<file path="src/rtl/syscall_pkg.sv">
// syscall_pkg: shared definitions for the syscall unit.
//   - syscall codes understood by the unit ($v0 values)
//   - FSM state encoding for the top-level controller
//   - powers-of-ten table used by the integer-to-ASCII datapath
//   - ASCII constants for digits and the minus sign
package syscall_pkg;

  localparam logic [31:0] SYS_PRINT_INT  = 32'd1;
  localparam logic [31:0] SYS_PRINT_STR  = 32'd4;
  localparam logic [31:0] SYS_EXIT       = 32'd10;
  localparam logic [31:0] SYS_PRINT_CHAR = 32'd11;

  localparam logic [7:0] ASCII_ZERO  = 8'h30;
  localparam logic [7:0] ASCII_MINUS = 8'h2D;

  typedef enum logic [2:0] {
    S_IDLE,
    S_INT_SIGN,
    S_INT_DIV,
    S_EMIT,
    S_STR_REQ,
    S_STR_WAIT,
    S_DONE,
    S_HALT
  } state_t;

  // 10^idx for idx = 0..9; anything larger never gets asked for.
  function automatic logic [31:0] pow10(input logic [3:0] idx);
    case (idx)
      4'd0:    pow10 = 32'd1;
      4'd1:    pow10 = 32'd10;
      4'd2:    pow10 = 32'd100;
      4'd3:    pow10 = 32'd1000;
      4'd4:    pow10 = 32'd10000;
      4'd5:    pow10 = 32'd100000;
      4'd6:    pow10 = 32'd1000000;
      4'd7:    pow10 = 32'd10000000;
      4'd8:    pow10 = 32'd100000000;
      4'd9:    pow10 = 32'd1000000000;
      default: pow10 = 32'd0;
    endcase
  endfunction

endpackage

</file>
<file path="src/rtl/syscall_if.sv">
// syscall_if: bundle of everything the syscall unit exchanges with the
// outside world.
//   datapath side : syscall, v0, a0 (in); stall, halted, unknown_code (out)
//   memory port   : mem_req, mem_addr (out); mem_rdata, mem_valid (in)
//   console sink  : out_valid, out_data (out); out_ready (in)
// Modport "slave" is the syscall unit, "master" is its environment.
interface syscall_if #(
  parameter int ADDR_W = 32
) ();

  logic              syscall;
  logic [31:0]       v0;
  logic [31:0]       a0;
  logic              stall;
  logic              halted;
  logic              unknown_code;
  logic              mem_req;
  logic [ADDR_W-1:0] mem_addr;
  logic [31:0]       mem_rdata;
  logic              mem_valid;
  logic              out_valid;
  logic [7:0]        out_data;
  logic              out_ready;

  modport master (
    output syscall, v0, a0, mem_rdata, mem_valid, out_ready,
    input  stall, halted, unknown_code, mem_req, mem_addr, out_valid, out_data
  );

  modport slave (
    input  syscall, v0, a0, mem_rdata, mem_valid, out_ready,
    output stall, halted, unknown_code, mem_req, mem_addr, out_valid, out_data
  );

endinterface

</file>
<file path="src/rtl/int_to_ascii.sv">
// int_to_ascii: converts an unsigned 32-bit magnitude into decimal ASCII
// digits, most significant first, with leading zeros suppressed.
//   i_clk, i_rst_n   : clock, async active-low reset
//   i_start, i_value : load a new magnitude (one-cycle pulse)
//   o_digit_valid,
//   o_digit          : next ASCII digit, held until i_digit_ready
//   i_digit_ready    : consumer takes the digit this edge
//   o_done           : level, set once the units digit has been taken
module int_to_ascii
  import syscall_pkg::*;
(
  input  logic        i_clk,
  input  logic        i_rst_n,
  input  logic        i_start,
  input  logic [31:0] i_value,
  output logic        o_digit_valid,
  output logic [7:0]  o_digit,
  input  logic        i_digit_ready,
  output logic        o_done
);

  logic [31:0] r_rem;
  logic [3:0]  r_pidx;
  logic [3:0]  r_digit;
  logic        r_seen;
  logic        r_busy;
  logic        r_done;

  logic [31:0] w_pow;
  logic        w_ge;
  logic        w_emit;

  // A digit is final once the remainder drops below the current power;
  // it is shown unless it is a leading zero (units position always shows).
  assign w_pow  = pow10(r_pidx);
  assign w_ge   = (r_rem >= w_pow);
  assign w_emit = !w_ge && ((r_digit != 4'd0) || r_seen || (r_pidx == 4'd0));

  assign o_digit_valid = r_busy && w_emit;
  assign o_digit       = ASCII_ZERO + {4'b0000, r_digit};
  assign o_done        = r_done;

  // One compare/subtract per cycle; a suppressed digit advances at once,
  // a shown digit waits for the consumer.
  always_ff @(posedge i_clk or negedge i_rst_n) begin
    if (!i_rst_n) begin
      r_rem   <= '0;
      r_pidx  <= '0;
      r_digit <= '0;
      r_seen  <= 1'b0;
      r_busy  <= 1'b0;
      r_done  <= 1'b0;
    end else if (i_start) begin
      r_rem   <= i_value;
      r_pidx  <= 4'd9;
      r_digit <= '0;
      r_seen  <= 1'b0;
      r_busy  <= 1'b1;
      r_done  <= 1'b0;
    end else if (r_busy) begin
      if (w_ge) begin
        r_rem   <= r_rem - w_pow;
        r_digit <= r_digit + 4'd1;
      end else if (!w_emit || i_digit_ready) begin
        r_digit <= '0;
        r_seen  <= r_seen | w_emit;
        if (r_pidx == 4'd0) begin
          r_busy <= 1'b0;
          r_done <= 1'b1;
        end else begin
          r_pidx <= r_pidx - 4'd1;
        end
      end
    end
  end

endmodule

</file>
<file path="src/rtl/syscall_unit.sv">
// syscall_unit: services SYSCALL requests from a single-cycle datapath and
// turns them into a console byte stream (print int, print string, exit).
//   i_clk, i_rst_n : clock, async active-low reset
//   bus            : syscall_if.slave (datapath request/stall, memory read
//                    port, console output stream)
// Parameters: MAX_STR_LEN (bytes per print-string, truncated beyond),
//             ADDR_W (memory address width).
// Build option: define SYSCALL_CHAR_EN to support print-char (code 11);
// without it code 11 is reported as unknown.
module syscall_unit
  import syscall_pkg::*;
#(
  parameter int MAX_STR_LEN = 256,
  parameter int ADDR_W      = 32
) (
  input  logic      i_clk,
  input  logic      i_rst_n,
  syscall_if.slave  bus
);

  localparam int CNT_W = $clog2(MAX_STR_LEN + 1);
  localparam logic [CNT_W-1:0] MAX_CNT = CNT_W'(MAX_STR_LEN);

  state_t            r_state,    w_nextState;
  state_t            r_retState, w_nextRet;
  logic [7:0]        r_emitByte, w_nextEmitByte;
  logic [ADDR_W-1:0] r_addr,     w_nextAddr;
  logic [CNT_W-1:0]  r_cnt,      w_nextCnt;
  logic [31:0]       r_arg,      w_nextArg;
  logic              r_unknown,  w_nextUnknown;

  logic        w_start;
  logic [31:0] w_magnitude;
  logic        w_digitValid;
  logic        w_digitReady;
  logic [7:0]  w_digitChar;
  logic        w_intDone;
  logic [7:0]  w_memByte;
  logic        w_halted;

  int_to_ascii u_int_to_ascii (
    .i_clk         (i_clk),
    .i_rst_n       (i_rst_n),
    .i_start       (w_start),
    .i_value       (w_magnitude),
    .o_digit_valid (w_digitValid),
    .o_digit       (w_digitChar),
    .i_digit_ready (w_digitReady),
    .o_done        (w_intDone)
  );

  // Negation wraps, so 0x80000000 comes out as 2147483648 unsigned.
  assign w_magnitude = r_arg[31] ? (~r_arg + 32'd1) : r_arg;
  assign w_memByte   = bus.mem_rdata[{r_addr[1:0], 3'b000} +: 8];
  assign w_halted    = (r_state == S_HALT);

  assign bus.stall        = ((r_state == S_IDLE) && bus.syscall && !w_halted) ||
                            ((r_state != S_IDLE) && (r_state != S_DONE));
  assign bus.halted       = w_halted;
  assign bus.unknown_code = r_unknown;
  assign bus.mem_req      = (r_state == S_STR_REQ) || (r_state == S_STR_WAIT);
  assign bus.mem_addr     = {r_addr[ADDR_W-1:2], 2'b00};
  assign bus.out_valid    = (r_state == S_EMIT);
  assign bus.out_data     = (r_state == S_EMIT) ? r_emitByte : 8'h00;

  // State and datapath registers; reset abandons whatever was in flight.
  always_ff @(posedge i_clk or negedge i_rst_n) begin
    if (!i_rst_n) begin
      r_state    <= S_IDLE;
      r_retState <= S_IDLE;
      r_emitByte <= '0;
      r_addr     <= '0;
      r_cnt      <= '0;
      r_arg      <= '0;
      r_unknown  <= 1'b0;
    end else begin
      r_state    <= w_nextState;
      r_retState <= w_nextRet;
      r_emitByte <= w_nextEmitByte;
      r_addr     <= w_nextAddr;
      r_cnt      <= w_nextCnt;
      r_arg      <= w_nextArg;
      r_unknown  <= w_nextUnknown;
    end
  end

  // Next-state logic. Every byte goes through S_EMIT, which returns to
  // r_retState once the sink accepts it.
  always_comb begin
    w_nextState    = r_state;
    w_nextRet      = r_retState;
    w_nextEmitByte = r_emitByte;
    w_nextAddr     = r_addr;
    w_nextCnt      = r_cnt;
    w_nextArg      = r_arg;
    w_nextUnknown  = 1'b0;
    w_start        = 1'b0;
    w_digitReady   = 1'b0;

    case (r_state)
      S_IDLE: begin
        if (bus.syscall) begin
          w_nextArg  = bus.a0;
          w_nextAddr = bus.a0[ADDR_W-1:0];
          w_nextCnt  = '0;
          case (bus.v0)
            SYS_PRINT_INT: w_nextState = S_INT_SIGN;
            SYS_PRINT_STR: w_nextState = S_STR_REQ;
            SYS_EXIT:      w_nextState = S_HALT;
`ifdef SYSCALL_CHAR_EN
            SYS_PRINT_CHAR: begin
              w_nextEmitByte = bus.a0[7:0];
              w_nextRet      = S_DONE;
              w_nextState    = S_EMIT;
            end
`endif
            default: begin
              w_nextUnknown = 1'b1;
              w_nextState   = S_DONE;
            end
          endcase
        end
      end

      S_INT_SIGN: begin
        w_start = 1'b1;
        if (r_arg[31]) begin
          w_nextEmitByte = ASCII_MINUS;
          w_nextRet      = S_INT_DIV;
          w_nextState    = S_EMIT;
        end else begin
          w_nextState = S_INT_DIV;
        end
      end

      S_INT_DIV: begin
        if (w_digitValid) begin
          w_digitReady   = 1'b1;
          w_nextEmitByte = w_digitChar;
          w_nextRet      = S_INT_DIV;
          w_nextState    = S_EMIT;
        end else if (w_intDone) begin
          w_nextState = S_DONE;
        end
      end

      S_EMIT: begin
        if (bus.out_ready) w_nextState = r_retState;
      end

      S_STR_REQ: w_nextState = S_STR_WAIT;

      S_STR_WAIT: begin
        if (bus.mem_valid) begin
          if (w_memByte == 8'h00) begin
            w_nextState = S_DONE;
          end else begin
            w_nextEmitByte = w_memByte;
            w_nextAddr     = r_addr + 1'b1;
            w_nextCnt      = r_cnt + 1'b1;
            w_nextRet      = (w_nextCnt == MAX_CNT) ? S_DONE : S_STR_REQ;
            w_nextState    = S_EMIT;
          end
        end
      end

      S_DONE:  w_nextState = S_IDLE;
      S_HALT:  w_nextState = S_HALT;
      default: w_nextState = S_IDLE;
    endcase
  end

endmodule

</file>
<file path="src/flat_wrapper.sv">
// flat-port wrapper written by rule: the top's interface ports become plain ports
module syscall_unit_flat import syscall_pkg::*;
#(
  parameter int MAX_STR_LEN = 256,
  parameter int ADDR_W      = 32
)
  (i_clk, i_rst_n, bus_syscall, bus_v0, bus_a0, bus_mem_rdata, bus_mem_valid, bus_out_ready, bus_stall, bus_halted, bus_unknown_code, bus_mem_req, bus_mem_addr, bus_out_valid, bus_out_data);
  syscall_if #(.ADDR_W(ADDR_W)) bus_i ();
  input  logic i_clk;
  input  logic i_rst_n;
  input wire logic [$bits(bus_i.syscall)-1:0] bus_syscall;
  input wire logic [$bits(bus_i.v0)-1:0] bus_v0;
  input wire logic [$bits(bus_i.a0)-1:0] bus_a0;
  input wire logic [$bits(bus_i.mem_rdata)-1:0] bus_mem_rdata;
  input wire logic [$bits(bus_i.mem_valid)-1:0] bus_mem_valid;
  input wire logic [$bits(bus_i.out_ready)-1:0] bus_out_ready;
  output wire logic [$bits(bus_i.stall)-1:0] bus_stall;
  output wire logic [$bits(bus_i.halted)-1:0] bus_halted;
  output wire logic [$bits(bus_i.unknown_code)-1:0] bus_unknown_code;
  output wire logic [$bits(bus_i.mem_req)-1:0] bus_mem_req;
  output wire logic [$bits(bus_i.mem_addr)-1:0] bus_mem_addr;
  output wire logic [$bits(bus_i.out_valid)-1:0] bus_out_valid;
  output wire logic [$bits(bus_i.out_data)-1:0] bus_out_data;
  assign bus_i.syscall = bus_syscall;
  assign bus_i.v0 = bus_v0;
  assign bus_i.a0 = bus_a0;
  assign bus_i.mem_rdata = bus_mem_rdata;
  assign bus_i.mem_valid = bus_mem_valid;
  assign bus_i.out_ready = bus_out_ready;
  assign bus_stall = bus_i.stall;
  assign bus_halted = bus_i.halted;
  assign bus_unknown_code = bus_i.unknown_code;
  assign bus_mem_req = bus_i.mem_req;
  assign bus_mem_addr = bus_i.mem_addr;
  assign bus_out_valid = bus_i.out_valid;
  assign bus_out_data = bus_i.out_data;
  syscall_unit #(.MAX_STR_LEN(MAX_STR_LEN), .ADDR_W(ADDR_W)) u_core (.i_clk(i_clk), .i_rst_n(i_rst_n), .bus(bus_i));
endmodule
</file>
<file path="config.mk">
export PLATFORM = ihp-sg13g2
export DESIGN_NAME = syscall_unit_flat
export DESIGN_NICKNAME = d
export VERILOG_FILES = /design/src/rtl/syscall_pkg.sv /design/src/rtl/syscall_if.sv /design/src/rtl/int_to_ascii.sv /design/src/rtl/syscall_unit.sv /design/src/flat_wrapper.sv
export SDC_FILE = /design/constraint.sdc
export NUM_CORES = 1
export LEC_CHECK = 0
export BUFFER_PORTS_ARGS = -buffer_cell sg13g2_buf_2
export CORE_MARGIN = 24
export CORE_UTILIZATION = 40
export CTS_CLUSTER_DIAMETER = 50
export CTS_CLUSTER_SIZE = 7
export DETAILED_ROUTE_END_ITERATION = 10
export GPL_TIMING_DRIVEN = 0
export PLACE_DENSITY_LB_ADDON = 0.15
export SLEW_MARGIN = 40
export SYNTH_ARGS = -nofsm -noshare
export SYNTH_HDL_FRONTEND = slang
export SYNTH_SLANG_ARGS = --single-unit
</file>
<file path="constraint.sdc">
create_clock -name i_clk -period 2.2 [get_ports i_clk]
set_clock_uncertainty 0.05 [all_clocks]
set_input_delay 0.22 -clock i_clk [delete_from_list [all_inputs] [get_ports i_clk]]
set_output_delay 0.22 -clock i_clk [all_outputs]
set_load 0.01 [all_outputs]
</file>
<file path="ihp-sg13g2_excerpts/config.mk">
# From ihp-sg13g2/config.mk (excerpt)
# A value set with ?= is a default, which the design's own settings replace.
export DONT_USE_CELLS += \
sg13g2_lgcp_1 \
sg13g2_sighold \
sg13g2_slgcp_1 \
sg13g2_dfrbp_2
export MIN_ROUTING_LAYER    ?= Metal2
export MAX_ROUTING_LAYER    ?= Metal5
</file>
<file path="ihp-sg13g2_excerpts/tech.lef">
# From ihp-sg13g2/lef/sg13g2_tech.lef (excerpt)
LAYER Metal1
  TYPE ROUTING ;
  DIRECTION HORIZONTAL ;
  PITCH 0.42 ;
  WIDTH 0.16 ;
END Metal1
LAYER Metal2
  TYPE ROUTING ;
  DIRECTION VERTICAL ;
  PITCH 0.48 ;
  WIDTH 0.20 ;
END Metal2
LAYER Metal3
  TYPE ROUTING ;
  DIRECTION HORIZONTAL ;
  PITCH 0.42 ;
  WIDTH 0.20 ;
END Metal3
LAYER Metal4
  TYPE ROUTING ;
  DIRECTION VERTICAL ;
  PITCH 0.48 ;
  WIDTH 0.20 ;
END Metal4
LAYER Metal5
  TYPE ROUTING ;
  DIRECTION HORIZONTAL ;
  PITCH 0.42 ;
  WIDTH 0.20 ;
END Metal5
# From ihp-sg13g2/lef/sg13g2_stdcell.lef (excerpt)
SITE CoreSite
  CLASS CORE ;
  SIZE 0.48 BY 3.78 ;
END CoreSite
</file>
<file path="ihp-sg13g2_excerpts/setRC.tcl">
# From ihp-sg13g2/setRC.tcl (excerpt)
# Resistance in kohm and capacitance in pF, per um of wire. Final timing uses extracted values instead.
set_layer_rc -layer Metal2 -resistance 2.53519E-03 -capacitance 1.69121E-04
set_layer_rc -layer Metal3 -resistance 1.54329E-03 -capacitance 1.82832E-04
set_layer_rc -layer Metal4 -resistance 6.31424E-04 -capacitance 1.66454E-04
set_layer_rc -layer Metal5 -resistance 6.84051E-04 -capacitance 8.57431E-05
set_wire_rc -signal -resistance 2.07259E-03 -capacitance 1.73072E-04
set_wire_rc -clock -resistance 2.48603E-03 -capacitance 1.44812E-04
</file>
<file path="ihp-sg13g2_excerpts/cells.lib">
/* Parts of the Liberty data used for synthesis and timing (excerpt, values as in the source).
   Cells: for some kinds of gate, the type with the most instances after synthesis of the first run.
   Some cells of the worst setup path after layout of the first run are included. Delay tables are
   given for some arcs of that path, cut to the rows and columns near its slews and loads. Where
   several tables fit an arc's edges, the slowest sets its delay; tables that set no delay on this
   path are left out. Other cells, attributes and tables are omitted. */
/* ihp-sg13g2/lib/sg13g2_stdcell_typ_1p20V_25C.lib */
library (sg13g2_stdcell_typ_1p20V_25C) {
  delay_model : table_lookup;
  capacitive_load_unit (1,pf);
  leakage_power_unit : "1pW";
  time_unit : "1ns";
  voltage_unit : "1V";
  input_threshold_pct_fall : 50;
  input_threshold_pct_rise : 50;
  nom_temperature : 25;
  nom_voltage : 1.2;
  output_threshold_pct_fall : 50;
  output_threshold_pct_rise : 50;
  slew_lower_threshold_pct_fall : 20;
  slew_lower_threshold_pct_rise : 20;
  slew_upper_threshold_pct_fall : 80;
  slew_upper_threshold_pct_rise : 80;
  operating_conditions (sg13g2_stdcell_typ_1p20V_25C) {
    process : 1;
    temperature : 25;
    voltage : 1.2;
  }
  lu_table_template (TIMING_DELAY_7x7ds1) {
    variable_1 : input_net_transition;
    variable_2 : total_output_net_capacitance;
  }
  cell (sg13g2_a21oi_1) {
    area : 9.072;
    cell_leakage_power : 114.477;
    pin (Y) {
      direction : "output";
      function : "!((A1*A2)+B1)";
    }
    pin (A1) {
      direction : "input";
      capacitance : 0.00301392;
      rise_capacitance : 0.00298592;
      fall_capacitance : 0.00304192;
    }
    pin (A2) {
      direction : "input";
      capacitance : 0.00304949;
      rise_capacitance : 0.00309582;
      fall_capacitance : 0.00300316;
    }
    pin (B1) {
      direction : "input";
      capacitance : 0.00287829;
      rise_capacitance : 0.0029488;
      fall_capacitance : 0.00280779;
    }
  }
  cell (sg13g2_and3_2) {
    area : 12.7008;
    pin (X) {
      direction : "output";
      function : "(A*B*C)";
      timing () {
        related_pin : "C";
        timing_sense : positive_unate;
        timing_type : combinational;
        cell_rise (TIMING_DELAY_7x7ds1) {
          index_1 ("0.174, 0.3294");
          index_2 ("0.001, 0.0468, 0.078");
          values ( \
            "0.177916, 0.268346, 0.313975", \
            "0.214039, 0.307874, 0.353932" \
          );
        }
      }
    }
    pin (A) {
      direction : "input";
      capacitance : 0.00255446;
      rise_capacitance : 0.00255073;
      fall_capacitance : 0.00255819;
    }
    pin (B) {
      direction : "input";
      capacitance : 0.00252396;
      rise_capacitance : 0.00257083;
      fall_capacitance : 0.00247709;
    }
    pin (C) {
      direction : "input";
      capacitance : 0.00252784;
      rise_capacitance : 0.00258596;
      fall_capacitance : 0.00246972;
    }
  }
  cell (sg13g2_buf_1) {
    area : 7.2576;
    cell_leakage_power : 110.317;
    pin (X) {
      direction : "output";
      function : "A";
    }
    pin (A) {
      direction : "input";
      capacitance : 0.00226339;
      rise_capacitance : 0.00229273;
      fall_capacitance : 0.00223405;
    }
  }
  cell (sg13g2_buf_8) {
    area : 23.5872;
    pin (X) {
      direction : "output";
      function : "A";
      timing () {
        related_pin : "A";
        timing_sense : positive_unate;
        timing_type : combinational;
        cell_rise (TIMING_DELAY_7x7ds1) {
          index_1 ("0.0186, 0.0966, 0.174");
          index_2 ("0.001, 0.1872");
          values ( \
            "0.0558704, 0.128711", \
            "0.0936785, 0.167695", \
            "0.118276, 0.194256" \
          );
        }
      }
    }
    pin (A) {
      direction : "input";
      capacitance : 0.00856578;
      rise_capacitance : 0.00870885;
      fall_capacitance : 0.00842272;
    }
  }
  cell (sg13g2_dfrbpq_1) {
    area : 48.9888;
    cell_leakage_power : 510.516;
    pin (Q) {
      direction : "output";
      function : "IQ";
    }
    pin (CLK) {
      direction : "input";
      capacitance : 0.00276968;
      rise_capacitance : 0.00296935;
      fall_capacitance : 0.00253673;
    }
    pin (D) {
      direction : "input";
      capacitance : 0.00141962;
      rise_capacitance : 0.00140953;
      fall_capacitance : 0.00142972;
    }
    pin (RESET_B) {
      direction : "input";
      capacitance : 0.00508666;
      rise_capacitance : 0.00509659;
      fall_capacitance : 0.00507838;
    }
    ff (IQ,IQN) {
      clear : "RESET_B'";
      clocked_on : "CLK";
      next_state : "D";
    }
  }
  cell (sg13g2_dfrbpq_2) {
    area : 50.8032;
    pin (Q) {
      direction : "output";
      function : "IQ";
      timing () {
        related_pin : "CLK";
        timing_sense : non_unate;
        timing_type : rising_edge;
        cell_rise (TIMING_DELAY_7x7ds1) {
          index_1 ("0.0186, 0.0966, 0.174");
          index_2 ("0.001, 0.0468");
          values ( \
            "0.167479, 0.239245", \
            "0.205028, 0.276785", \
            "0.230715, 0.302456" \
          );
        }
      }
    }
    pin (CLK) {
      direction : "input";
      capacitance : 0.00277906;
      rise_capacitance : 0.00297907;
      fall_capacitance : 0.00254571;
    }
    pin (D) {
      direction : "input";
      capacitance : 0.00142328;
      rise_capacitance : 0.00141333;
      fall_capacitance : 0.00143324;
    }
    pin (RESET_B) {
      direction : "input";
      capacitance : 0.00513072;
      rise_capacitance : 0.00514108;
      fall_capacitance : 0.00512209;
    }
    ff (IQ,IQN) {
      clear : "RESET_B'";
      clocked_on : "CLK";
      next_state : "D";
    }
  }
  cell (sg13g2_mux2_1) {
    area : 18.144;
    pin (X) {
      direction : "output";
      function : "(!S*A0)+(S*A1)";
      timing () {
        related_pin : "S";
        timing_sense : negative_unate;
        timing_type : combinational;
        when : "(A0 * !A1)";
        cell_fall (TIMING_DELAY_7x7ds1) {
          index_1 ("0.0186, 0.0966");
          index_2 ("0.001, 0.0234, 0.039");
          values ( \
            "0.138607, 0.204684, 0.240811", \
            "0.171992, 0.237997, 0.274246" \
          );
        }
      }
    }
    pin (A0) {
      direction : "input";
      capacitance : 0.00278055;
      rise_capacitance : 0.00282301;
      fall_capacitance : 0.00273808;
    }
    pin (A1) {
      direction : "input";
      capacitance : 0.00288461;
      rise_capacitance : 0.0029269;
      fall_capacitance : 0.00284232;
    }
    pin (S) {
      direction : "input";
      capacitance : 0.00505031;
      rise_capacitance : 0.00509659;
      fall_capacitance : 0.00500403;
    }
  }
  cell (sg13g2_nand2_1) {
    area : 7.2576;
    cell_leakage_power : 81.2456;
    pin (Y) {
      direction : "output";
      function : "!(A*B)";
    }
    pin (A) {
      direction : "input";
      capacitance : 0.00288593;
      rise_capacitance : 0.00292764;
      fall_capacitance : 0.00284422;
    }
    pin (B) {
      direction : "input";
      capacitance : 0.00297812;
      rise_capacitance : 0.00309603;
      fall_capacitance : 0.0028602;
    }
  }
  cell (sg13g2_nand4_1) {
    area : 10.8864;
    pin (Y) {
      direction : "output";
      function : "!(A*B*C*D)";
      timing () {
        related_pin : "A";
        timing_sense : negative_unate;
        timing_type : combinational;
        cell_fall (TIMING_DELAY_7x7ds1) {
          index_1 ("0.0186, 0.0966");
          index_2 ("0.001, 0.0234");
          values ( \
            "0.0571422, 0.23621", \
            "0.0832838, 0.269501" \
          );
        }
      }
    }
    pin (A) {
      direction : "input";
      capacitance : 0.00287103;
      rise_capacitance : 0.00290247;
      fall_capacitance : 0.00283958;
    }
    pin (B) {
      direction : "input";
      capacitance : 0.00301034;
      rise_capacitance : 0.00310698;
      fall_capacitance : 0.00291369;
    }
    pin (C) {
      direction : "input";
      capacitance : 0.00302907;
      rise_capacitance : 0.00313842;
      fall_capacitance : 0.00291972;
    }
    pin (D) {
      direction : "input";
      capacitance : 0.00299934;
      rise_capacitance : 0.00312127;
      fall_capacitance : 0.00287742;
    }
  }
  cell (sg13g2_nor2b_1) {
    area : 9.072;
    pin (Y) {
      direction : "output";
      function : "!(A+!B_N)";
      timing () {
        related_pin : "B_N";
        timing_sense : positive_unate;
        timing_type : combinational;
        cell_rise (TIMING_DELAY_7x7ds1) {
          index_1 ("0.0186, 0.0966");
          index_2 ("0.001, 0.0234");
          values ( \
            "0.0718906, 0.203199", \
            "0.105429, 0.236985" \
          );
        }
      }
    }
    pin (A) {
      direction : "input";
      capacitance : 0.00292348;
      rise_capacitance : 0.00299738;
      fall_capacitance : 0.00284958;
    }
    pin (B_N) {
      direction : "input";
      capacitance : 0.00226593;
      rise_capacitance : 0.00229613;
      fall_capacitance : 0.00223574;
    }
  }
  cell (sg13g2_o21ai_1) {
    area : 9.072;
    cell_leakage_power : 126.64;
    pin (Y) {
      direction : "output";
      function : "!((A1+A2)*B1)";
      timing () {
        related_pin : "A1";
        timing_sense : negative_unate;
        timing_type : combinational;
        cell_rise (TIMING_DELAY_7x7ds1) {
          index_1 ("0.0186, 0.0966");
          index_2 ("0.001, 0.0234, 0.039");
          values ( \
            "0.0668415, 0.223627, 0.330984", \
            "0.0953483, 0.256032, 0.363672" \
          );
        }
      }
    }
    pin (A1) {
      direction : "input";
      capacitance : 0.00337155;
      rise_capacitance : 0.00346418;
      fall_capacitance : 0.00327892;
    }
    pin (A2) {
      direction : "input";
      capacitance : 0.0033406;
      rise_capacitance : 0.00352754;
      fall_capacitance : 0.00315366;
    }
    pin (B1) {
      direction : "input";
      capacitance : 0.00320963;
      rise_capacitance : 0.00329962;
      fall_capacitance : 0.00311964;
    }
  }
}
</file>
# ---- Cells and area after synthesis of the first run, for the excerpt's cell types
# cell n total_area_um2
set synth_cells_by_type {}
lappend synth_cells_by_type {o21ai_1 158 1433.4}
lappend synth_cells_by_type {dfrbpq_1 130 6368.5}
lappend synth_cells_by_type {buf_1 127 921.7}
lappend synth_cells_by_type {a21oi_1 117 1061.4}
lappend synth_cells_by_type {nand2_1 114 827.4}
lappend synth_cells_by_type {mux2_1 38 689.5}
lappend synth_cells_by_type {nor2b_1 16 145.2}
lappend synth_cells_by_type {nand4_1 14 152.4}
lappend synth_cells_by_type {buf_8 6 141.5}
lappend synth_cells_by_type {and3_2 1 12.7}
lappend synth_cells_by_type {{other types (29)} 628 6564.8}
lappend synth_cells_by_type {total 1349 18318.5}

# ---- Cell delays on the worst setup path of the routed design of the first run
# With extracted wires. A load is pins plus wire; the timer also models wire resistance, so a delay can differ from the table's value at that load.
dict set report layout_path_start {
  kind {register to register}
  launch_clk_at_ns 0.3663
}
# cell arc edges wire_delay_in_ns in_slew_ns load_cap_pF cell_delay_ns t_out_ns
set layout_path_arcs {}
lappend layout_path_arcs {dfrbpq_2 {CLK to Q} {rise to rise} 0.0000 0.0230 0.0403 0.2303 0.5966}
lappend layout_path_arcs {buf_8 {A to X} {rise to rise} 0.0013 0.0920 0.0298 0.1027 0.7006}
lappend layout_path_arcs {nor2b_1 {B_N to Y} {rise to rise} 0.0009 0.0307 0.0126 0.1449 0.8464}
lappend layout_path_arcs {buf_2 {A to X} {rise to rise} 0.0002 0.1214 0.0142 0.1219 0.9685}
lappend layout_path_arcs {buf_4 {A to X} {rise to rise} 0.0002 0.0428 0.0498 0.1234 1.0920}
lappend layout_path_arcs {a21oi_1 {A2 to Y} {rise to fall} 0.0009 0.0647 0.0041 0.0743 1.1673}
lappend layout_path_arcs {o21ai_1 {A1 to Y} {fall to rise} 0.0000 0.0476 0.0095 0.1374 1.3047}
lappend layout_path_arcs {a221oi_1 {A1 to Y} {rise to fall} 0.0001 0.1256 0.0036 0.1093 1.4141}
lappend layout_path_arcs {a221oi_1 {A2 to Y} {fall to rise} 0.0000 0.0857 0.0052 0.1821 1.5962}
lappend layout_path_arcs {buf_4 {A to X} {rise to rise} 0.0000 0.1327 0.0136 0.1369 1.7332}
lappend layout_path_arcs {a221oi_1 {A1 to Y} {rise to fall} 0.0002 0.0356 0.0035 0.0706 1.8040}
lappend layout_path_arcs {buf_2 {A to X} {fall to fall} 0.0000 0.0700 0.0217 0.1128 1.9168}
lappend layout_path_arcs {o21ai_1 {A1 to Y} {fall to rise} 0.0006 0.0460 0.0160 0.1827 2.1001}
lappend layout_path_arcs {and3_2 {C to X} {rise to rise} 0.0004 0.1884 0.0234 0.2254 2.3259}
lappend layout_path_arcs {buf_8 {A to X} {rise to rise} 0.0006 0.0735 0.0199 0.0899 2.4164}
lappend layout_path_arcs {nand4_1 {A to Y} {rise to fall} 0.0001 0.0256 0.0049 0.0909 2.5074}
lappend layout_path_arcs {buf_4 {A to X} {fall to fall} 0.0000 0.1087 0.0162 0.1144 2.6219}
lappend layout_path_arcs {nand2_2 {B to Y} {fall to rise} 0.0003 0.0298 0.0312 0.0728 2.6950}
lappend layout_path_arcs {mux2_1 {S to X} {rise to fall} 0.0006 0.0950 0.0030 0.1771 2.8727}
dict set report layout_capture {
  arrival_time_ns 2.8727
  required_ns 2.3983
  path_slack_ns -0.4744
}

==> results of run 1 <==
[synthesized netlist by cell type, types with 38 or more instances]
| cell type | n |
|---|---|
| o21ai_1 | 158 |
| dfrbpq_1 | 130 |
| buf_1 | 127 |
| a21oi_1 | 117 |
| nand2_1 | 114 |
| nor2_1 | 107 |
| inv_1 | 68 |
| xnor2_1 | 65 |
| nand3_1 | 54 |
| nor3_1 | 44 |
| a22oi_1 | 39 |
| mux2_1 | 38 |
[placed cells by master (no fill, tap or decap), types with 29 or more instances in the layout]
master	Yosys	layout
a21oi_1	117	106
a22oi_1	39	39
a21o_1	36	36
o21ai_1	158	158
nand3_1	54	54
inv_1	68	69
buf_2	12	172
buf_8	6	61
nor2_1	107	90
mux2_1	38	37
dfrbpq_1	130	127
nand2_1	114	101
buf_1	127	258
xnor2_1	65	65
buf_16	1	37
nand2b_1	29	29
nor3_1	44	34
[area by class of cell]
class	instances	share of cell area, %
Buffer	151	6.58
Clock buffer	50	6.22
Clock inverter	2	0.0448
Inverter	69	1.56
Multi-Input combinational cell	990	43.1
Sequential cell	130	26.3
Tie cell	2	0.0598
Timing Repair Buffer	358	16.1
[what timing repair did]
item	CTS	global route
hold buffers	11	5
setup endpoints to repair	97	86
endpoints found under the hold margin	11	5
setup buffers	76	35
pin swaps	44	51
resized for setup	157	63
[registers in the layout, indices dropped and copies added (netlist names), 2 cells and up]
signal	cells
u_core.u_int_to_ascii.r_digit	4
u_core.u_int_to_ascii.r_pidx	4
u_core.r_cnt	9
u_core.r_emitByte	8
u_core.r_addr	32
u_core.r_state	3
u_core.r_retState	2
u_core.u_int_to_ascii.r_rem	32
u_core.r_arg	32
[report_power, final]
part	internal (W)	switching (W)
logic	0.00483	0.00483
registers	0.00475	0.000589
clock network	0.00216	0.000915
[worst paths after layout]
path | cells after the start | start | endpoint
min | 2 | bus_a0[28] | u_core.r_arg[28]$_DFFE_PN0P_
max | 18 | u_core.u_int_to_ascii.r_pidx[3]$_DFFE_PN0P_ | u_core.r_emitByte[2]$_DFFE_PN0P_
min reg2reg | 2 | u_core.r_emitByte[1]$_DFFE_PN0P_ | u_core.r_emitByte[1]$_DFFE_PN0P_
max reg2reg | 18 | u_core.u_int_to_ascii.r_pidx[3]$_DFFE_PN0P_ | u_core.r_emitByte[2]$_DFFE_PN0P_
max in group asynchronous | 6 | i_rst_n | u_core.r_arg[29]$_DFFE_PN0P_
min in group asynchronous | 3 | i_rst_n | u_core.r_addr[7]$_DFFE_PN0P_
[metal layers]
layer	up-vias	GRT usage, %	wire length, um
Metal1	5558	-	-
Metal2	5295	24.7	26700
Metal3	479	15.8	23300
Metal4	0	0.816	3950
Metal5	-	0	0
[critical path, delay by kind of cell (launching register included)]
family	cells	cell delay [ps]
buffers and inverters	7	790
AND/OR/NAND/NOR	4	530
AO/OA/AOI/OAI	6	750
flip-flops	1	230
multiplexers	1	180
[stage by stage]
| stage | instance area (um2) | power, W |
|---|---|---|
| floorplan | 18300 | 0.0104 |
| global placement | 19600 | 0.0124 |
| detailed placement | 20300 | 0.0127 |
| CTS | 23700 | 0.0174 |
| global route | 24300 | 0.0191 |
| finish | 24300 | 0.0181 |
[cells by family after synthesis]
logic type | after synthesis
and+or+nand+nor | 499
other | 1
DFF | 130
buffers and inverters | 228
muxes | 46
xor gates and xnor gates | 77
AOI/OAI and AO/OA | 368
==> flow_metrics.env, run 1 <==
export IMPL_status="finished with violations"
export IMPL_violations="max-fanout violations, negative setup slack"
export IMPL_num_io_pins=146
export IMPL_yosysTopAreaCellShare_pct=34.8
export IMPL_clk_pin_slew_worst_paths_ps=20
export IMPL_fin_util_pct=54.7
export IMPL_critPathMaxStageDelay_ps=230
export IMPL_postRouteAntennaNets=0
export IMPL_cts_buffer_depth=3
export IMPL_required_ps=2400
export IMPL_total_leakage_power_nw=1430
export IMPL_nNetsFinal=1852
export IMPL_endpoint_kind="flip-flop"
export IMPL_dieArea_um2=68600
export IMPL_maxSlewViolCount=0
export IMPL_slew_headroom_pct=88.3
export IMPL_avgSynthCellArea_um2=13.6
export IMPL_crit_fanout=8
export IMPL_synth_compound_area_share_pct=19.9
export IMPL_clock_latency_ps=370
export IMPL_synth_simple_area_share_pct=24.1
export IMPL_synthMuxAreaShare_pct=5.43
export IMPL_dp_slack_ps=-1550
export IMPL_yosysTopAreaCell="dfrbpq_1"
export IMPL_grt_overflow=0
export IMPL_hpwl_um=42100
export IMPL_hp_class="in -> reg"
export IMPL_final_cells=1752
export IMPL_grt_antenna_before_repair=0
export IMPL_grt_max_degree=17
export IMPL_max_freq_mhz=374
export IMPL_initial_utilization_pct=41.3
export IMPL_drt_wl_total_um=53900
export IMPL_peakVddDrop_mv=22.2
export IMPL_fill_cells=2536
export IMPL_coreArea_um2=44400
export IMPL_vias=11300
export IMPL_rrSetupSlack_ps=-470
export IMPL_crit_arrival_ps=2870
export IMPL_grt_pass1_vias=11100
export IMPL_fanout_violations=1
export IMPL_ys_seq_elements=130
export IMPL_cap_violations=0
export IMPL_synth_top_flop_cell="dfrbpq_1"
export IMPL_seq_area_frac_synth_pct=34.8
export IMPL_syn_to_final_growth_pct=32.5
export IMPL_ys_warn_count=1
export IMPL_synthTopCellsByArea="dfrbpq_1, o21ai_1, a21oi_1, xnor2_1, buf_1"
export IMPL_period_share_pct=122
export IMPL_die_x_um=262
export IMPL_via_per_inst=6.47
export IMPL_cts_tree="done"
export IMPL_setup_worst_path_class="reg -> reg"
export IMPL_ys_types=39
export IMPL_h_tree_depth=5
export IMPL_fin_crit_ps=2670
export IMPL_setup_violations_final=55
export IMPL_die_h_um=262
export IMPL_cts_root_buffer="buf_8"
export IMPL_gp_congestion=0.518
export IMPL_synth_cells=1349
export IMPL_cp_cell_sequence="buf_8 -> nor2b_1 -> buf_2 -> buf_4 -> a21oi_1 -> o21ai_1 -> a221oi_1 -> a221oi_1 -> buf_4 -> a221oi_1 -> buf_2 -> o21ai_1 -> and3_2 -> buf_8 -> nand4_1 -> buf_4 -> nand2_2 -> mux2_1"
export IMPL_cts_buffers_inserted=49
export IMPL_multi_input_area_um2=10500
export IMPL_fin_ws_ps=-474
export IMPL_route_detailed_drc=0
export IMPL_wl_per_cell_um=30.8
export IMPL_hold_slack_ps=15.3
export IMPL_syn_area_um2=18300
export IMPL_crit_slowest_cell="dfrbpq_2"
export IMPL_cp_start_kind="flip-flop"
export IMPL_synth_comb_area_leader="simple AND/OR/NAND/NOR gates"
export IMPL_tns_ps=-20580
export IMPL_hold_violations=0
export IMPL_grt_usage_pct=10.1
export IMPL_diodes=0
export IMPL_cts_num_sinks=130
export IMPL_dp_cells=1588
export IMPL_drt_iter0_markers=842
export IMPL_drive_above_1_share_pct=20.9
export IMPL_synth_xor_area_share_pct=6.10
export IMPL_dr_pass1_iters=5
export IMPL_n_tap_cell=0
export IMPL_seqCellArea_um2=6370
export IMPL_rsz0062_at_grt="yes"
export IMPL_tightest_slew_ps=294
export IMPL_placementRows=55
export IMPL_numPortBuffers=143
export IMPL_powerDensity_nw_per_um2=744
export IMPL_grt_pass1_wl_um=79300
(Power assumes the default switching activity.)
==> run 2, diff against run 1 <==
--- a/config.mk
+++ b/config.mk
@@ -6,6 +6,8 @@
 export NUM_CORES = 1
 export LEC_CHECK = 0
 export BUFFER_PORTS_ARGS = -buffer_cell sg13g2_buf_2
+export CELL_PAD_IN_SITES_DETAIL_PLACEMENT = 0
+export CELL_PAD_IN_SITES_GLOBAL_PLACEMENT = 1
 export CORE_MARGIN = 24
 export CORE_UTILIZATION = 40
 export CTS_CLUSTER_DIAMETER = 50
==> flow_metrics.env, run 2 (synthesis results as in run 1) <==
export IMPL_status="finished with violations"
export IMPL_violations="max-fanout violations, negative setup slack"
export IMPL_dp_cells=1588
export IMPL_h_tree_depth=5
export IMPL_gp_congestion=0.514
export IMPL_rsz0062_at_grt="yes"
export IMPL_cap_violations=0
export IMPL_nNetsFinal=1843
export IMPL_cp_cell_sequence="buf_16 -> buf_16 -> nand2b_1 -> buf_8 -> a221oi_1 -> nor3_1 -> a221oi_1 -> a221oi_1 -> a221oi_1 -> buf_4 -> a221oi_1 -> buf_2 -> o21ai_1 -> and3_2 -> buf_8 -> nand3_1 -> buf_2 -> buf_2 -> or3_1 -> nand3_1"
export IMPL_drive_above_1_share_pct=21.3
export IMPL_final_cells=1743
export IMPL_dr_pass1_iters=4
export IMPL_totalPowerFinal_w=0.0182
export IMPL_clock_latency_ps=380
export IMPL_setup_violations_final=55
export IMPL_hp_class="in -> reg"
export IMPL_cp_top_family="compound AO/OA/AOI/OAI gates"
export IMPL_endpoint_kind="flip-flop"
export IMPL_grt_max_degree=17
export IMPL_via_per_inst=6.46
export IMPL_postRouteAntennaNets=0
export IMPL_drt_iter0_markers=674
export IMPL_total_leakage_power_nw=1420
export IMPL_die_h_um=262
export IMPL_highest_layer="Metal5"
export IMPL_n_tap_cell=0
export IMPL_dieArea_um2=68600
export IMPL_wl_metal3_um=23600
export IMPL_powerDensity_nw_per_um2=745
export IMPL_clk_pin_slew_worst_paths_ps=30
export IMPL_fin_util_pct=55.0
export IMPL_crit_fanout=7
export IMPL_wl_metal4_um=3590
export IMPL_grt_pass1_vias=11100
export IMPL_cts_buffer_depth=3
export IMPL_cts_num_sinks=130
export IMPL_wl_per_cell_um=31.6
export IMPL_tightest_slew_ps=366
export IMPL_multi_input_area_um2=10400
export IMPL_hpwl_um=42800
export IMPL_mostFrequentLayoutCell="buf_1"
export IMPL_drt_wl_total_um=55000
export IMPL_seqCellArea_um2=6380
export IMPL_fin_ws_ps=-514
export IMPL_die_x_um=262
export IMPL_hold_violations=0
export IMPL_grt_overflow=0
export IMPL_slew_headroom_pct=85.4
export IMPL_crit_arrival_ps=2920
export IMPL_critPathMaxStageDelay_ps=220
export IMPL_fanout_violations=1
export IMPL_setup_worst_path_class="reg -> reg"
export IMPL_syn_to_final_growth_pct=33.4
export IMPL_max_freq_mhz=368
export IMPL_vias=11300
export IMPL_required_ps=2400
export IMPL_grt_antenna_before_repair=0
export IMPL_diodes=0
export IMPL_initial_utilization_pct=41.3
export IMPL_num_io_pins=146
export IMPL_maxSlewViolCount=0
export IMPL_cts_tree="done"
export IMPL_placementRows=55
export IMPL_fin_crit_ps=2710
export IMPL_grt_usage_pct=10.3
export IMPL_cts_buffers_inserted=49
export IMPL_final_cell_mix="buf_1, buf_2, o21ai_1"
export IMPL_route_detailed_drc=0
export IMPL_path_common_cell="a221oi_1"
export IMPL_cts_root_buffer="buf_8"
export IMPL_grt_pass1_wl_um=80500
export IMPL_numPortBuffers=143
export IMPL_fill_cells=2561
export IMPL_period_share_pct=123
export IMPL_cp_start_kind="flip-flop"
export IMPL_peakVddDrop_mv=8.30
export IMPL_coreArea_um2=44400
export IMPL_crit_slowest_cell="dfrbpq_2"
export IMPL_crit_buf_inv=8
export IMPL_drt_metal2_wl_um=27800
export IMPL_biggestRegsByFlops="u_core.r_addr (32), u_core.r_arg (32), u_core.u_int_to_ascii.r_rem (32)"
[run 2: area by class of cell]
cell class	instances	share of cell area, %
tie	2	0.0594
clock inverter	2	0.0446
sequential	130	26.1
buffer	152	6.74
clock buffer	50	6.19
inverter	69	1.55
multi-input combinational	990	42.7
timing repair buffer	348	16.6
[run 2: per-layer routing]
metal   global-route usage (%)  vias up
Metal5                       0        -
Metal4                   0.741        9
Metal3                    15.9      435
Metal2                    25.6     5275
Metal1                       -     5535
[run 2: worst reg2reg max path, stage delays in order (launching register included)]
cell and delay [ps]:
dfrbpq_2 220, buf_16 90, buf_16 70, nand2b_1 90
buf_8 100, a221oi_1 200, nor3_1 80, a221oi_1 140
a221oi_1 80, a221oi_1 220, buf_4 150, a221oi_1 110
buf_2 110, o21ai_1 140, and3_2 220, buf_8 90
nand3_1 70, buf_2 110, buf_2 80, or3_1 120
nand3_1 40
[run 2: where the power goes]
part           total, W  switching (W)  internal (W)
clock           0.00310       0.000935       0.00216
sequential      0.00533       0.000570       0.00476
combinational   0.00978        0.00487       0.00491
[run 2: worst paths after layout]
kind,cells past startpoint,end,startpoint,slack [ps]
worst max-delay path,20,u_core.u_int_to_ascii.r_pidx[0]$_DFFE_PN0P_,u_core.u_int_to_ascii.r_pidx[2]$_DFFE_PN0P_,-510
worst min-delay path,2,u_core.r_arg[27]$_DFFE_PN0P_,bus_a0[27],20
worst max register to register,20,u_core.u_int_to_ascii.r_pidx[0]$_DFFE_PN0P_,u_core.u_int_to_ascii.r_pidx[2]$_DFFE_PN0P_,-510
worst min register to register,2,u_core.r_emitByte[4]$_DFFE_PN0P_,u_core.r_emitByte[4]$_DFFE_PN0P_,240
max in group asynchronous,6,u_core.r_arg[30]$_DFFE_PN0P_,i_rst_n,930
min in group asynchronous,2,u_core.u_int_to_ascii.r_rem[19]$_DFFE_PN0P_,i_rst_n,230
[run 2: repair_timing]
item,in CTS,in global routing
setup buffers,50,38
hold endpoints to repair,21,4
endpoints found under the setup margin,97,87
hold buffers,21,4
resized for setup,126,99
pin swaps,37,50
[run 2: per-stage QoR]
stage	hold slack [ps]	worst slack [ps]	TNS [ps]	area, um2
finish	20.2	-514	-23910	24400
global route	2.54	-695	-33020	24400
CTS	0.116	-537	-23650	23400
detailed placement	232	-1630	-86040	20300
global placement	228	-612	-42100	19600
floorplan	215	-100	-637	18300
==> run 3, diff against run 2 <==
--- a/config.mk
+++ b/config.mk
@@ -6,10 +6,10 @@
 export NUM_CORES = 1
 export LEC_CHECK = 0
 export BUFFER_PORTS_ARGS = -buffer_cell sg13g2_buf_2
-export CELL_PAD_IN_SITES_DETAIL_PLACEMENT = 0
-export CELL_PAD_IN_SITES_GLOBAL_PLACEMENT = 1
+export CELL_PAD_IN_SITES_DETAIL_PLACEMENT = 2
+export CELL_PAD_IN_SITES_GLOBAL_PLACEMENT = 2
 export CORE_MARGIN = 24
-export CORE_UTILIZATION = 40
+export CORE_UTILIZATION = 34
 export CTS_CLUSTER_DIAMETER = 50
 export CTS_CLUSTER_SIZE = 7
 export DETAILED_ROUTE_END_ITERATION = 10
==> flow_metrics.env, run 3 (synthesis results as in run 1) <==
export IMPL_dieArea_um2=78500
export IMPL_critPathMaxStageDelay_ps=220
export IMPL_initial_utilization_pct=34.8
export IMPL_grt_pass1_wl_um=95700
export IMPL_postRouteAntennaNets=0
export IMPL_status="finished with violations"
export IMPL_route_detailed_drc=0
export IMPL_violations="max-fanout violations, negative setup slack"
export IMPL_slew_headroom_pct=86.8
export IMPL_fin_crit_ps=2890
export IMPL_crit_buf_inv=8
export IMPL_nNetsFinal=1860
export IMPL_drive_above_1_share_pct=21.6
export IMPL_cp_depth=20
export IMPL_dr_pass1_iters=5
export IMPL_mostFrequentLayoutCell="buf_1"
export IMPL_endpoint_kind="flip-flop"
export IMPL_powerDensity_nw_per_um2=762
export IMPL_grt_overflow=0
export IMPL_cap_violations=0
export IMPL_cts_buffer_depth=3
export IMPL_multi_input_area_um2=10500
export IMPL_n_tap_cell=0
export IMPL_setup_worst_path_start="u_core.u_int_to_ascii.r_pidx[2]$_DFFE_PN0P_"
export IMPL_total_leakage_power_nw=1890
export IMPL_cts_tree="done"
export IMPL_fill_cells=3514
export IMPL_hpwl_um=49800
export IMPL_r2r_cells=20
export IMPL_via_per_inst=6.47
export IMPL_grt_antenna_before_repair=0
export IMPL_grt_usage_pct=10.8
export IMPL_dp_slack_ps=-1760
export IMPL_coreArea_um2=52600
export IMPL_h_tree_depth=5
export IMPL_hold_violations=0
export IMPL_drt_wl_total_um=65400
export IMPL_r2r_end="u_core.r_emitByte[2]$_DFFE_PN0P_"
export IMPL_gp_congestion=0.525
export IMPL_fin_ws_ps=-686
export IMPL_numPortBuffers=143
export IMPL_cp_cell_sequence="buf_8 -> buf_16 -> buf_16 -> nand2b_1 -> buf_8 -> a221oi_1 -> nor3_1 -> a221oi_1 -> a221oi_1 -> a221oi_1 -> buf_4 -> a221oi_1 -> buf_1 -> o21ai_1 -> and3_2 -> buf_8 -> nand4_1 -> buf_4 -> nand2_2 -> mux2_1"
export IMPL_clk_pin_slew_worst_paths_ps=30
export IMPL_fanout_violations=1
export IMPL_period_share_pct=131
export IMPL_die_h_um=280
export IMPL_cts_num_sinks=130
export IMPL_cts_root_buffer="buf_8"
export IMPL_wl_per_cell_um=37.2
export IMPL_grt_pass1_vias=12000
export IMPL_final_cells=1760
export IMPL_path_common_cell="a221oi_1"
export IMPL_grt_max_degree=17
export IMPL_setup_worst_path_class="reg -> reg"
export IMPL_crit_fanout=7
export IMPL_die_x_um=280
export IMPL_cp_start_kind="flip-flop"
export IMPL_rrSetupSlack_ps=-690
export IMPL_num_io_pins=146
export IMPL_clock_latency_ps=380
export IMPL_seqCellArea_um2=6380
export IMPL_crit_slowest_cell="and3_2"
export IMPL_rsz0062_at_grt="yes"
export IMPL_maxSlewViolCount=0
export IMPL_drt_iter0_markers=597
export IMPL_final_cell_mix="buf_1, buf_2, o21ai_1"
export IMPL_crit_arrival_ps=3090
export IMPL_max_freq_mhz=346
export IMPL_biggestRegsByFlops="u_core.r_addr (32), u_core.r_arg (32), u_core.u_int_to_ascii.r_rem (32)"
export IMPL_syn_to_final_growth_pct=33.0
export IMPL_dp_cells=1589
export IMPL_required_ps=2400
export IMPL_hp_class="in -> reg"
export IMPL_worstSetupEndpoint="u_core.r_emitByte[2]$_DFFE_PN0P_"
export IMPL_setup_violations_final=55
export IMPL_vias=11400
export IMPL_placementRows=60
export IMPL_cp_top_family="compound AO/OA/AOI/OAI gates"
export IMPL_peakVddDrop_mv=33.6
export IMPL_cts_buffers_inserted=49
export IMPL_tightest_slew_ps=332
export IMPL_diodes=0
export IMPL_timing_rr_start="u_core.u_int_to_ascii.r_pidx[2]$_DFFE_PN0P_"
-- run 3: cell type report --
class / count / area share (%)
Sequential cell: 130 / 26.2
Inverter: 69 / 1.56
Tie cell: 2 / 0.0596
Clock inverter: 2 / 0.0447
Timing Repair Buffer: 366 / 16.4
Buffer: 151 / 6.45
Multi-Input combinational cell: 990 / 43.1
Clock buffer: 50 / 6.20
-- run 3: worst min-delay path by stage --
stage | cells past startpoint | startpoint | slack, ps | to
finish | 2 | bus_a0[23] | 20 | u_core.r_arg[23]$_DFFE_PN0P_
global route | 2 | bus_a0[9] | 10 | u_core.r_arg[9]$_DFFE_PN0P_
CTS | 2 | bus_a0[9] | 3 | u_core.r_arg[9]$_DFFE_PN0P_
detailed placement | 2 | u_core.u_int_to_ascii.r_seen$_DFFE_PN0P_ | 240 | u_core.u_int_to_ascii.r_seen$_DFFE_PN0P_
global placement | 2 | u_core.u_int_to_ascii.r_seen$_DFFE_PN0P_ | 230 | u_core.u_int_to_ascii.r_seen$_DFFE_PN0P_
floorplan | 2 | u_core.r_emitByte[1]$_DFFE_PN0P_ | 220 | u_core.r_emitByte[1]$_DFFE_PN0P_
-- run 3: power breakdown --
part	internal, W	switching [W]
logic	0.00479	0.00528
clock network	0.00216	0.000952
registers	0.00476	0.000615
-- run 3: what timing repair did --
| action | in CTS | in global routing |
|---|---|---|
| pin swaps | 58 | 39 |
| endpoints found under the hold margin | 15 | 3 |
| hold buffers | 15 | 3 |
| setup endpoints to repair | 97 | 90 |
| setup buffers | 81 | 32 |
| gates resized for setup | 172 | 54 |
-- run 3: through the flow --
stage | hold WS (ps) | utilization [%] | power (W) | area, um2 | TNS, ps
detailed placement | 237 | 38.7 | 0.0131 | 20300 | -103050
global route | 9.93 | 46.3 | 0.0196 | 24400 | -41920
floorplan | 215 | - | 0.0104 | 18300 | -637
finish | 24.3 | 46.3 | 0.0186 | 24400 | -31700
global placement | 229 | 37.3 | 0.0126 | 19600 | -55280
CTS | 2.93 | 45.5 | 0.0180 | 23900 | -29560
-- run 3: metal layers --
layer   wire length [um]  global-route usage [%]  vias up
Metal1                 -                       -     5579
Metal2             36700                    28.6     5573
Metal3             26700                    16.0      238
Metal4              2070                   0.110        0
Metal5                 0                       0        -
